## src/rtl/lc3b_control_fsm.sv

```systemverilog
// LC-3b mp0 multicycle Moore control unit: fetch, decode, execute, memory, writeback.
// Optional macro LC3B_CTRL_PERF_EN adds cycle_count / instr_count performance ports.
module lc3b_control_fsm #(
    parameter int unsigned MEM_WAIT_MAX = 0
) (
    input  logic        clk,
    input  logic        rst_n,
    input  logic [3:0]  opcode,
    input  logic        br_en,
    input  logic        mem_resp,
    output logic        pcmux_sel,
    output logic        storemux_sel,
    output logic        marmux_sel,
    output logic        mdrmux_sel,
    output logic        alumux_sel,
    output logic        regfilemux_sel,
    output logic        load_pc,
    output logic        load_ir,
    output logic        load_mar,
    output logic        load_mdr,
    output logic        load_regfile,
    output logic        load_cc,
    output logic [2:0]  alu_op,
    output logic        mem_read,
    output logic        mem_write,
    output logic [1:0]  mem_byte_enable,
    output logic        mem_timeout
`ifdef LC3B_CTRL_PERF_EN
    ,
    output logic [31:0] cycle_count,
    output logic [31:0] instr_count
`endif
);

    localparam int unsigned CNT_W = 32;

    localparam logic [3:0] OP_BR  = 4'b0000;
    localparam logic [3:0] OP_ADD = 4'b0001;
    localparam logic [3:0] OP_AND = 4'b0101;
    localparam logic [3:0] OP_NOT = 4'b1001;
    localparam logic [3:0] OP_LDR = 4'b0110;
    localparam logic [3:0] OP_STR = 4'b0111;

    localparam logic [2:0] ALU_ADD  = 3'd0;
    localparam logic [2:0] ALU_AND  = 3'd1;
    localparam logic [2:0] ALU_NOT  = 3'd2;
    localparam logic [2:0] ALU_PASS = 3'd3;

    typedef enum logic [3:0] {
        S_FETCH1, S_FETCH2, S_FETCH3, S_DECODE,
        S_ADD, S_AND, S_NOT, S_BR, S_BR_TAKEN,
        S_CALC_ADDR, S_LDR1, S_LDR2, S_STR1, S_STR2
    } state_t;

    state_t           state;
    state_t           state_next;
    logic [CNT_W-1:0] wait_cnt;
    logic             in_mem;
    logic             expire;

    assign in_mem = (state == S_FETCH2) || (state == S_LDR1) || (state == S_STR2);

    // Wait budget runs out this cycle; a simultaneous mem_resp takes priority.
    assign expire = (MEM_WAIT_MAX != 0) && in_mem && !mem_resp &&
                    (wait_cnt == CNT_W'(MEM_WAIT_MAX - 1));

    // Next-state selection.
    always_comb begin
        state_next = state;
        case (state)
            S_FETCH1: state_next = S_FETCH2;
            S_FETCH2: begin
                if (mem_resp)    state_next = S_FETCH3;
                else if (expire) state_next = S_FETCH1;
            end
            S_FETCH3: state_next = S_DECODE;
            S_DECODE: begin
                case (opcode)
                    OP_ADD:         state_next = S_ADD;
                    OP_AND:         state_next = S_AND;
                    OP_NOT:         state_next = S_NOT;
                    OP_BR:          state_next = S_BR;
                    OP_LDR, OP_STR: state_next = S_CALC_ADDR;
                    default:        state_next = S_FETCH1;
                endcase
            end
            S_ADD, S_AND, S_NOT: state_next = S_FETCH1;
            S_BR:        state_next = br_en ? S_BR_TAKEN : S_FETCH1;
            S_BR_TAKEN:  state_next = S_FETCH1;
            S_CALC_ADDR: state_next = (opcode == OP_LDR) ? S_LDR1 : S_STR1;
            S_LDR1: begin
                if (mem_resp)    state_next = S_LDR2;
                else if (expire) state_next = S_FETCH1;
            end
            S_LDR2: state_next = S_FETCH1;
            S_STR1: state_next = S_STR2;
            S_STR2: begin
                if (mem_resp || expire) state_next = S_FETCH1;
            end
            default: state_next = S_FETCH1;
        endcase
    end

    // State register and saturating per-memory-state wait counter.
    always_ff @(posedge clk) begin
        if (!rst_n) begin
            state    <= S_FETCH1;
            wait_cnt <= '0;
        end else begin
            state <= state_next;
            if (in_mem && (state_next == state)) begin
                if ((MEM_WAIT_MAX != 0) && (wait_cnt != CNT_W'(MEM_WAIT_MAX)))
                    wait_cnt <= wait_cnt + CNT_W'(1);
            end else begin
                wait_cnt <= '0;
            end
        end
    end

    // Moore output decode; reset masks everything except the byte enables.
    always_comb begin
        pcmux_sel       = 1'b0;
        storemux_sel    = 1'b0;
        marmux_sel      = 1'b0;
        mdrmux_sel      = 1'b0;
        alumux_sel      = 1'b0;
        regfilemux_sel  = 1'b0;
        load_pc         = 1'b0;
        load_ir         = 1'b0;
        load_mar        = 1'b0;
        load_mdr        = 1'b0;
        load_regfile    = 1'b0;
        load_cc         = 1'b0;
        alu_op          = ALU_ADD;
        mem_read        = 1'b0;
        mem_write       = 1'b0;
        mem_byte_enable = 2'b11;
        mem_timeout     = rst_n && expire;
        if (rst_n) begin
            case (state)
                S_FETCH1: begin
                    marmux_sel = 1'b1;
                    load_mar   = 1'b1;
                    load_pc    = 1'b1;
                end
                S_FETCH2, S_LDR1: begin
                    mem_read   = 1'b1;
                    mdrmux_sel = 1'b1;
                    load_mdr   = 1'b1;
                end
                S_FETCH3: load_ir = 1'b1;
                S_ADD, S_AND, S_NOT: begin
                    alu_op       = (state == S_AND) ? ALU_AND :
                                   (state == S_NOT) ? ALU_NOT : ALU_ADD;
                    load_regfile = 1'b1;
                    load_cc      = 1'b1;
                end
                S_BR_TAKEN: begin
                    pcmux_sel = 1'b1;
                    load_pc   = 1'b1;
                end
                S_CALC_ADDR: begin
                    alumux_sel = 1'b1;
                    load_mar   = 1'b1;
                end
                S_LDR2: begin
                    regfilemux_sel = 1'b1;
                    load_regfile   = 1'b1;
                    load_cc        = 1'b1;
                end
                S_STR1: begin
                    storemux_sel = 1'b1;
                    alu_op       = ALU_PASS;
                    load_mdr     = 1'b1;
                end
                S_STR2: mem_write = 1'b1;
                default: ;
            endcase
        end
    end

`ifdef LC3B_CTRL_PERF_EN
    // Free-running cycle counter and retired-instruction counter.
    always_ff @(posedge clk) begin
        if (!rst_n) begin
            cycle_count <= '0;
            instr_count <= '0;
        end else begin
            cycle_count <= cycle_count + 32'd1;
            if (state_next == S_FETCH1)
                instr_count <= instr_count + 32'd1;
        end
    end
`endif

endmodule

```

## config.mk

```make
export PLATFORM = asap7
export DESIGN_NAME = lc3b_control_fsm
export DESIGN_NICKNAME = d
export VERILOG_FILES = /design/src/rtl/lc3b_control_fsm.sv
export SDC_FILE = /design/constraint.sdc
export NUM_CORES = 1
export LEC_CHECK = 0
export ABC_AREA = 1
export BUFFER_PORTS_ARGS = -buffer_cell BUFx2_ASAP7_75t_R
export CORE_MARGIN = 2
export CORE_UTILIZATION = 49
export CORNER = BC
export DETAILED_ROUTE_END_ITERATION = 10
export PLACE_DENSITY = 0.8
export SLEW_MARGIN = 20
export SYNTH_ARGS = -nofsm -noshare
export SYNTH_HDL_FRONTEND = slang
export SYNTH_SLANG_ARGS = --single-unit
```

## constraint.sdc

```tcl
# times in ps, capacitances in fF
create_clock -name clk -period 340 [get_ports clk]
set_input_delay 34 -clock clk [delete_from_list [all_inputs] [get_ports clk]]
set_output_delay 34 -clock clk [all_outputs]
set_load 2 [all_outputs]
```

==> impl_metrics.toml, run 1 <==
[worst_setup_path]
crit_fanout = 5
reg2reg_slack_ps = 164
crit_path_end_kind = "output pin"
start_kind = "flop"
cp.arrival_ps = 184
path_cells = "INVx4 > NOR2x2 > NAND2x1 > INVx1 > AO21x1 > BUFx2"
required_ps = 306
cpMaxStageDelayCell = "DFFHQNx1"
worstSetupPathType = "flop to output pin"
critPathMaxStageDelay_ps = 57

[detailed_routing]
wl_microns = 203
first_pass_iters = 2
avgViaCountPerCell = 5.39
drc = 0
num_vias = 739
drtIter0Drc = 2
routedWlPerCell_microns = 1.48
postRouteAntennaNets = 0

[finish]
ff_latch_area_sq_um = 1.17
stdcell_area_sq_um = 11.5
diodes = 0
reg_top3 = "state x4"
largest_register = "state"
fin_nets = 117
multi_input_area_sq_um = 6.79
drive_above_1_share_pct = 38.3
fill_cells = 126
largest_reg_flops = 4
synthToLayoutAreaGrowth_pct = 23.7

[placed_design]
placed_area_sq_um = 11.3
gp_congestion = 0.502
place.detailed.hpwl_microns = 187
port_buffers = 23

[synthesis]
syn-cell-area_sq_um = 9.29
synthDistinctLibCells = 23
synth_warnings = 1
syn_inst = 87
ys_ff_latch = 4
syn_avg_cell_area_sq_um = 0.107
synth_top_flop_cell = "DFFHQNx1"
synth_seq_area_share_pct = 12.6
synth_async_sr_flop_share_pct = 0

[sta]
worst_pin_slew_ps = 56.5
setup-violations-final = 0
finalHoldViolCount = 0
fin_crit_sh_pct = 64.2
finClkSkew_ps = 0.688
max_freq_mhz = 4580
rsz0062_at_grt = "false"
drv_slew = 0
max_slew_margin_pct = 82.4
whs_ps = 34.9
min_period_ps = 218
fin_tns_setup_ps = 0

[die]
core_sq_um = 17.3
io_pins = 28
start_util_pct = 53.8
die_h_microns = 8.35
rows = 15
dieWidth_microns = 8.35
dieArea_sq_um = 69.8

[power]
ir_drop_mv = 3.72
power_density_nw_per_um2 = 12500
p_leak_nw = 6.96

[global_routing]
grt_pass1_vias = 737
grt_usage_pct = 3.61
grt_pass1_wl_microns = 328
grt_max_degree = 14
grt.overflow.total = 0

[clock_tree]
clk_latency_ps = 25
clk_pin_slew_ps = 7
clk_path_buf_depth = 2
cts_root_buffer = "BUFx2"
cts.htree.levels = 1
cts.hold.buffers_added = 0
postCtsSetupBuffers = 0
clock-sinks = 4
cts-buffers-inserted = 3
cts-resized-gates = 0
cts_tree = "built"

[run]
maxCapViolCount = 0

[min_path]
hold_path_class = "input port to flop"

[status]
status = "completed"
synth_stat cells, types with 2 or more instances:
master    instances  area, sq um
AND3x1            7        0.612
NAND2x1           7        0.612
NOR3x1            2        0.321
DFFHQNx1          4         1.17
INVx3             2        0.146
INVx1             8        0.350
AND2x2            4        0.350
NOR2x1            9        0.787
AOI21x1           5        0.583
AO21x1            6        0.525
NAND3x1           4        0.642
NAND2x2           3        0.437
AND4x1            2        0.204
BUFx2             7        0.510
OAI21x1           6        0.700
NOR2x2            4        0.583
cell families after synthesis:
group | Yosys count | synth area share [%]
compound gates | 18 | 21.4
simple gates | 44 | 51.8
flops | 4 | 12.6
buf+inv | 19 | 13.3
other cells | 2 | 0.942
cell usage in the layout, fill, tap and decap left out, types with 4 or more instances in the layout:
cell,count
NAND3x1,4
NAND2x1,7
NOR2x2,4
AND2x2,4
INVx1,8
AOI21x1,5
BUFx2,26
DFFHQNx1,4
OAI21x1,6
NOR2x1,9
AND3x1,7
AO21x1,6
critical path, delay by kind of cell, from the launching register on:
kind                   cells  cell delay (ps)
buffers and inverters      3               43
and+or+nand+nor            2               41
DFF                        1               57
AOI/OAI and AO/OA          1               16
area by class of cell:
cell class | count | share of cell area (%)
Clock buffer | 3 | 1.90
Inverter | 11 | 5.08
Multi-Input combinational cell | 62 | 59.1
Sequential cell | 4 | 10.2
Tap cell | 30 | 7.61
Tie cell | 4 | 1.52
Timing Repair Buffer | 23 | 14.6
stage by stage:
stage          instances  power [mW]  worst slack, ps  utilization (%)
2_1_floorplan         89       0.112              162                -
3_3_place_gp         134       0.126              149             65.2
3_5_place_dp         134       0.127              149             65.2
4_1_cts              137       0.145              122             66.5
5_1_grt              137       0.149              117             66.5
6_report             137       0.143              122             66.5
layer usage:
layer	vias up	GRT usage, %	routed length [microns]
M7	-	0	0
M5	0	1.39	7
M1	315	-	-
M3	45	7.57	94
M2	368	7.42	80
M4	11	1.01	21
M6	0	0	0
final timing paths:
| check | endpoint | start | cells after the start |
|---|---|---|---|
| setup / recovery | load_mar | state[1] | 6 |
| hold / removal | state[2] | mem_resp | 3 |
| setup reg to reg | state[0] | state[1] | 7 |
| hold reg to reg | state[0] | state[1] | 2 |
where the power goes:
part           leakage (nW)  total [mW]  internal (mW)  switching, mW
Combinational          6.18      0.0888         0.0363         0.0525
Clock                 0.130      0.0181         0.0116        0.00654
Sequential            0.647      0.0364         0.0253         0.0111
Total                  6.96       0.143         0.0732         0.0702
No activity file was read; power rests on OpenSTA's default activity.
==> run 2: changes to the inputs <==
--- a/config.mk
+++ b/config.mk
@@ -5,13 +5,13 @@
 export SDC_FILE = /design/constraint.sdc
 export NUM_CORES = 1
 export LEC_CHECK = 0
-export ABC_AREA = 1
+export ABC_AREA = 0
 export BUFFER_PORTS_ARGS = -buffer_cell BUFx2_ASAP7_75t_R
 export CORE_MARGIN = 2
-export CORE_UTILIZATION = 49
+export CORE_UTILIZATION = 44
 export CORNER = BC
 export DETAILED_ROUTE_END_ITERATION = 10
-export PLACE_DENSITY = 0.8
+export PLACE_DENSITY = 0.76
 export SLEW_MARGIN = 20
 export SYNTH_ARGS = -nofsm -noshare
 export SYNTH_HDL_FRONTEND = slang
==> constraint.sdc (replaced) <==
# times in ps, capacitances in fF
create_clock -name clk -period 180 [get_ports clk]
set_input_delay 18 -clock clk [delete_from_list [all_inputs] [get_ports clk]]
set_output_delay 18 -clock clk [all_outputs]
set_load 2 [all_outputs]
==> run 2 against run 1 <==
Effect of this change:
- synthesized area is 2.8% lower
- synthesized cell count is 1.1% higher
- via count is 23% higher
- largest power group unchanged
- clock skew is 0.19 ps higher
==> impl_metrics.toml, run 2 <==
[placed_design]
pre_cts_ws_ps = 13.2
gp_congestion = 0.505
dp_cells = 142
port_buffers = 23
place.detailed.hpwl_microns = 202

[worst_setup_path]
worstSetupPathType = "flop to output pin"
path_cells = "BUFx6f > AND2x2 > AO21x1 > AND2x2 > BUFx2"
critPathMaxStageDelay_ps = 50
required_ps = 162
cpMaxStageDelayCell = "DFFHQNx2"
cp.arrival_ps = 162
critPathMostFrequentCell = "AND2x2"
path_delay_family = "flip-flops"
crit_path_end_kind = "output pin"
crit_fanout = 7
cp_num_buf_inv = 2
start_kind = "flop"

[sta]
worst_pin_slew_ps = 31.5
whs_ps = 19.2
finalHoldViolCount = 0
max_slew_margin_pct = 90.1
finClkSkew_ps = 0.882
setup_ws_ps = 0.398
setup-violations-final = 0
drv_slew = 0
min_period_ps = 180
rsz0062_at_grt = "true"
fin_tns_setup_ps = 0
fin_crit_sh_pct = 99.8
max_freq_mhz = 5570

[finish]
instances_no_fill = 153
drive_above_1_share_pct = 55.4
layout_common_cells = "BUFx2, BUFx3, AND3x1"
largest_reg_flops = 4
synthToLayoutAreaGrowth_pct = 42.6
multi_input_area_sq_um = 6.49
ff_latch_area_sq_um = 1.18
reg_top3 = "state x4"
largest_register = "state"
mostFrequentLayoutCell = "BUFx2"
fin_nets = 131
fill_cells = 108
diodes = 0

[detailed_routing]
drtIter0Drc = 28
wl_m4_microns = 28
m2_length_microns = 84
wl_microns = 253
postRouteAntennaNets = 0
routedWlPerCell_microns = 1.65
num_vias = 911
first_pass_iters = 3
route.m3.wl_microns = 119
drc = 0
avgViaCountPerCell = 5.95

[synthesis]
synth_common_cells = "AND2x2, AND3x1, BUFx2"
syn-cell-area_sq_um = 9.03
yosys.area.top_type_share_pct = 12.9
yosys.area.top_type = "DFFHQNx1"
synth_seq_area_share_pct = 12.9
netlist_top_cells_area = "DFFHQNx1, AND2x2, AND3x1"
synthDistinctLibCells = 29
syn_inst = 88
synth_top_flop_cell = "DFFHQNx1"
synth_warnings = 1
ys_ff_latch = 4
syn_avg_cell_area_sq_um = 0.103
synth_async_sr_flop_share_pct = 0

[clock_tree]
cts-buffers-inserted = 3
cts.htree.levels = 1
clock-sinks = 4
cts_tree = "built"
cts.hold.buffers_added = 0
cts_root_buffer = "BUFx2"
clk_pin_slew_ps = 7
clk_path_buf_depth = 2
clk_latency_ps = 25

[die]
start_util_pct = 47.2
die_h_microns = 8.53
io_pins = 28
core_sq_um = 19.1
dieWidth_microns = 8.53
rows = 16
dieArea_sq_um = 72.7

[min_path]
hold_path_class = "input port to flop"

[global_routing]
grt_max_degree = 12
grt_pass1_vias = 881
grt_pass1_wl_microns = 390
grt_usage_pct = 4.29
grt.overflow.total = 0

[power]
p_leak_nw = 9.92
finalPower_mw = 0.367
ir_drop_mv = 8.83
power_density_nw_per_um2 = 28500

[run]
maxCapViolCount = 0

[status]
status = "completed"
run 2: kinds of logic (layout without fill, tap and decap cells):
logic type	after synthesis	count (layout)	synth area share (%)
AO/OA/AOI/OAI	13	13	14.9
XOR/XNOR	5	5	8.89
adder cells (fa/ha/maj)	1	1	1.45
buffers and inverters	21	52	15.5
flip-flops	4	4	12.9
other	2	4	0.969
AND/OR/NAND/NOR	42	42	45.4
run 2: timing repair:
item | 4_1_cts | 5_1_grt
gates resized for setup | 6 | 6
pin swaps | 0 | 2
setup buffers | 7 | 1
setup endpoints to repair | 6 | 6
run 2: worst reg2reg max path, stage delays in order, from the launching register on:
cell	delay, ps
DFFHQNx1	40
BUFx3	18
BUFx3	16
OR5x1	43
NAND3x1	14
OR3x1	13
OA211x2	19
run 2: metrics by stage:
stage / area, sq um / utilization (%)
3_5_place_dp: 11.5 / 60.3
3_3_place_gp: 11.5 / 60.3
6_report: 12.9 / 67.3
4_1_cts: 12.6 / 65.9
5_1_grt: 12.9 / 67.3
2_1_floorplan: 9.11 / -
run 2: power breakdown:
part	switching, mW	internal, mW	total [mW]
registers	0.0110	0.0506	0.0616
clock network	0.0134	0.0219	0.0353
logic	0.122	0.148	0.270
total	0.147	0.221	0.367
run 2: metal layers:
| metal | track usage [%] | share of wire [%] | vias up |
|---|---|---|---|
| M1 | - | - | 370 |
| M2 | 7.87 | 33 | 452 |
| M3 | 9.26 | 47 | 68 |
| M4 | 1.22 | 11 | 21 |
| M5 | 2.42 | 7.9 | 0 |
| M6 | 0 | 0 | 0 |
| M7 | 0 | 0 | - |
run 2: cell type report:
class | count | share of cell area, %
sequential | 4 | 9.17
timing repair buffer | 39 | 26.0
tap | 32 | 7.25
clock buffer | 3 | 1.70
inverter | 10 | 4.08
multi-input combinational | 61 | 50.4
tie | 4 | 1.36
run 2: worst paths after layout:
kind,slack [ps],cells after the start,start,to
max reg2reg,9,6,state[3],state[2]
min,19,2,rst_n,state[1]
min reg2reg,70,3,state[2],state[2]
max,0.4,5,state[0],mem_read
==> run 3: changes to the inputs <==
--- a/config.mk
+++ b/config.mk
@@ -7,11 +7,10 @@
 export LEC_CHECK = 0
 export ABC_AREA = 0
 export BUFFER_PORTS_ARGS = -buffer_cell BUFx2_ASAP7_75t_R
-export CORE_MARGIN = 2
-export CORE_UTILIZATION = 44
+export CORE_UTILIZATION = 49
 export CORNER = BC
 export DETAILED_ROUTE_END_ITERATION = 10
-export PLACE_DENSITY = 0.76
+export PLACE_DENSITY = 0.8
 export SLEW_MARGIN = 20
 export SYNTH_ARGS = -nofsm -noshare
 export SYNTH_HDL_FRONTEND = slang
==> constraint.sdc (replaced) <==
# times in ps, capacitances in fF
create_clock -name clk -period 210 [get_ports clk]
set_input_delay 21 -clock clk [delete_from_list [all_inputs] [get_ports clk]]
set_output_delay 21 -clock clk [all_outputs]
set_load 2 [all_outputs]
==> run 3 against run 2 <==
Effect of this change:
- final cell count is 9.8% lower
- total power down 27%
- flip-flop and latch count stayed put
- sequential power decreased by 3%
- critical endpoint is now mdrmux_sel
- count of clock-buffer cells in the layout is the same
==> impl_metrics.toml, run 3 (same netlist as run 2, synthesis figures left out) <==
[finish]
reg_top3 = "state x4"
mostFrequentLayoutCell = "BUFx2"
diodes = 0
synthToLayoutAreaGrowth_pct = 24.9
layout_common_cells = "BUFx2, AND2x2, AND3x1"
largest_register = "state"
largest_reg_flops = 4
instances_no_fill = 138
stdcell_area_sq_um = 11.3
drive_above_1_share_pct = 49.1
fill_cells = 111
fin_nets = 118

[global_routing]
grt_pass1_vias = 795
grt_usage_pct = 6.62
grt_max_degree = 15
grt_pass1_wl_microns = 347
grt.overflow.total = 0

[worst_setup_path]
cp.arrival_ps = 180
worstSetupPathType = "flop to output pin"
reg2reg_slack_ps = 35
crit_path_end_kind = "output pin"
start_kind = "flop"
required_ps = 189
crit_fanout = 8

[sta]
rsz0062_at_grt = "false"
worst_pin_slew_ps = 68.2
max_slew_margin_pct = 78.7
drv_slew = 0
max_freq_mhz = 4980
fin_crit_sh_pct = 95.7
setup-violations-final = 0
fin_tns_setup_ps = 0
finClkSkew_ps = 0.954
setup_ws_ps = 9.08
whs_ps = 19.9
min_period_ps = 201
finalHoldViolCount = 0

[min_path]
hold_path_class = "input port to flop"

[status]
status = "completed"

[detailed_routing]
wl_microns = 206
m2_length_microns = 83
drtIter0Drc = 12
drc = 0
postRouteAntennaNets = 0
num_vias = 891
route.m3.wl_microns = 99
avgViaCountPerCell = 6.46
routedWlPerCell_microns = 1.49
first_pass_iters = 2
wl_m4_microns = 16

[clock_tree]
postCtsSetupBuffers = 0
clk_path_buf_depth = 2
cts.htree.levels = 1
cts-buffers-inserted = 3
clock-sinks = 4
clk_pin_slew_ps = 8
clk_latency_ps = 26
cts_root_buffer = "BUFx2"
cts_tree = "built"
cts.hold.buffers_added = 0

[power]
ir_drop_mv = 5.41
switchingPower_mw = 0.116
p_seq_share_pct = 22.4
internal_power_mw = 0.151
power_density_nw_per_um2 = 23700
power_frac_comb_pct = 65.9
clkPwrFrac_pct = 11.7
swShare_pct = 43.4
p_leak_nw = 7.63

[die]
die_h_microns = 6.29
dieWidth_microns = 6.29
io_pins = 28
dieArea_sq_um = 39.6
start_util_pct = 52.9
core_sq_um = 17.1
rows = 15

[run]
maxCapViolCount = 0

[placed_design]
place.detailed.hpwl_microns = 165
dp_cells = 135
gp_congestion = 0.486
placed_area_sq_um = 11.0
port_buffers = 23
pre_cts_ws_ps = 32.4
[run 3: through the flow]
step / power (mW) / utilization (%)
6_report: 0.267 / 66.1
5_1_grt: 0.276 / 66.1
4_1_cts: 0.266 / 66.0
3_5_place_dp: 0.235 / 64.7
3_3_place_gp: 0.234 / 64.7
2_1_floorplan: 0.204 / -
[run 3: critical path: stages, from the launching register on]
cell and delay [ps]:
DFFHQNx1 58, BUFx3 27, AND2x2 19, AO21x1 17
AND2x2 17, BUFx2 15
[run 3: layer usage]
layer	global-route usage, %	part of all wire (%)	vias to the layer above
M1	-	-	344
M2	14.7	40	465
M3	12.8	48	66
M4	1.96	7.8	16
M5	2.74	3.4	0
M6	0	0	0
M7	0	0	-
[run 3: worst paths after layout]
check | start | end | cells past startpoint
max | state[0] | mdrmux_sel | 5
max reg2reg | state[0] | state[1] | 5
min reg2reg | state[2] | state[2] | 2
min | rst_n | state[1] | 2
[run 3: power by group through the flow]
stage                     Combinational [mW]  Sequential (mW)  Clock, mW
after floorplan                        0.151           0.0535          0
after global placement                 0.174           0.0595          0
after detailed placement               0.175           0.0598          0
after CTS                              0.176           0.0592     0.0312
after global routing                   0.182           0.0604     0.0330
final                                  0.176           0.0599     0.0311
[run 3: layout make-up]
cell class	count	area, sq um	share of cell area [%]
clock buffers	3	0.219	1.94
inverters	10	0.510	4.53
multi-input cells	61	6.37	56.5
well taps	30	0.875	7.76
flip-flops and latches	4	1.18	10.5
tie cells	4	0.175	1.55
repair buffers	26	1.94	17.2
[run 3: timing repair]
action / 4_1_cts / 5_1_grt
endpoints found under the hold margin: 0 / 0
endpoints found under the setup margin: 0 / 1
resized for setup: 0 / 1
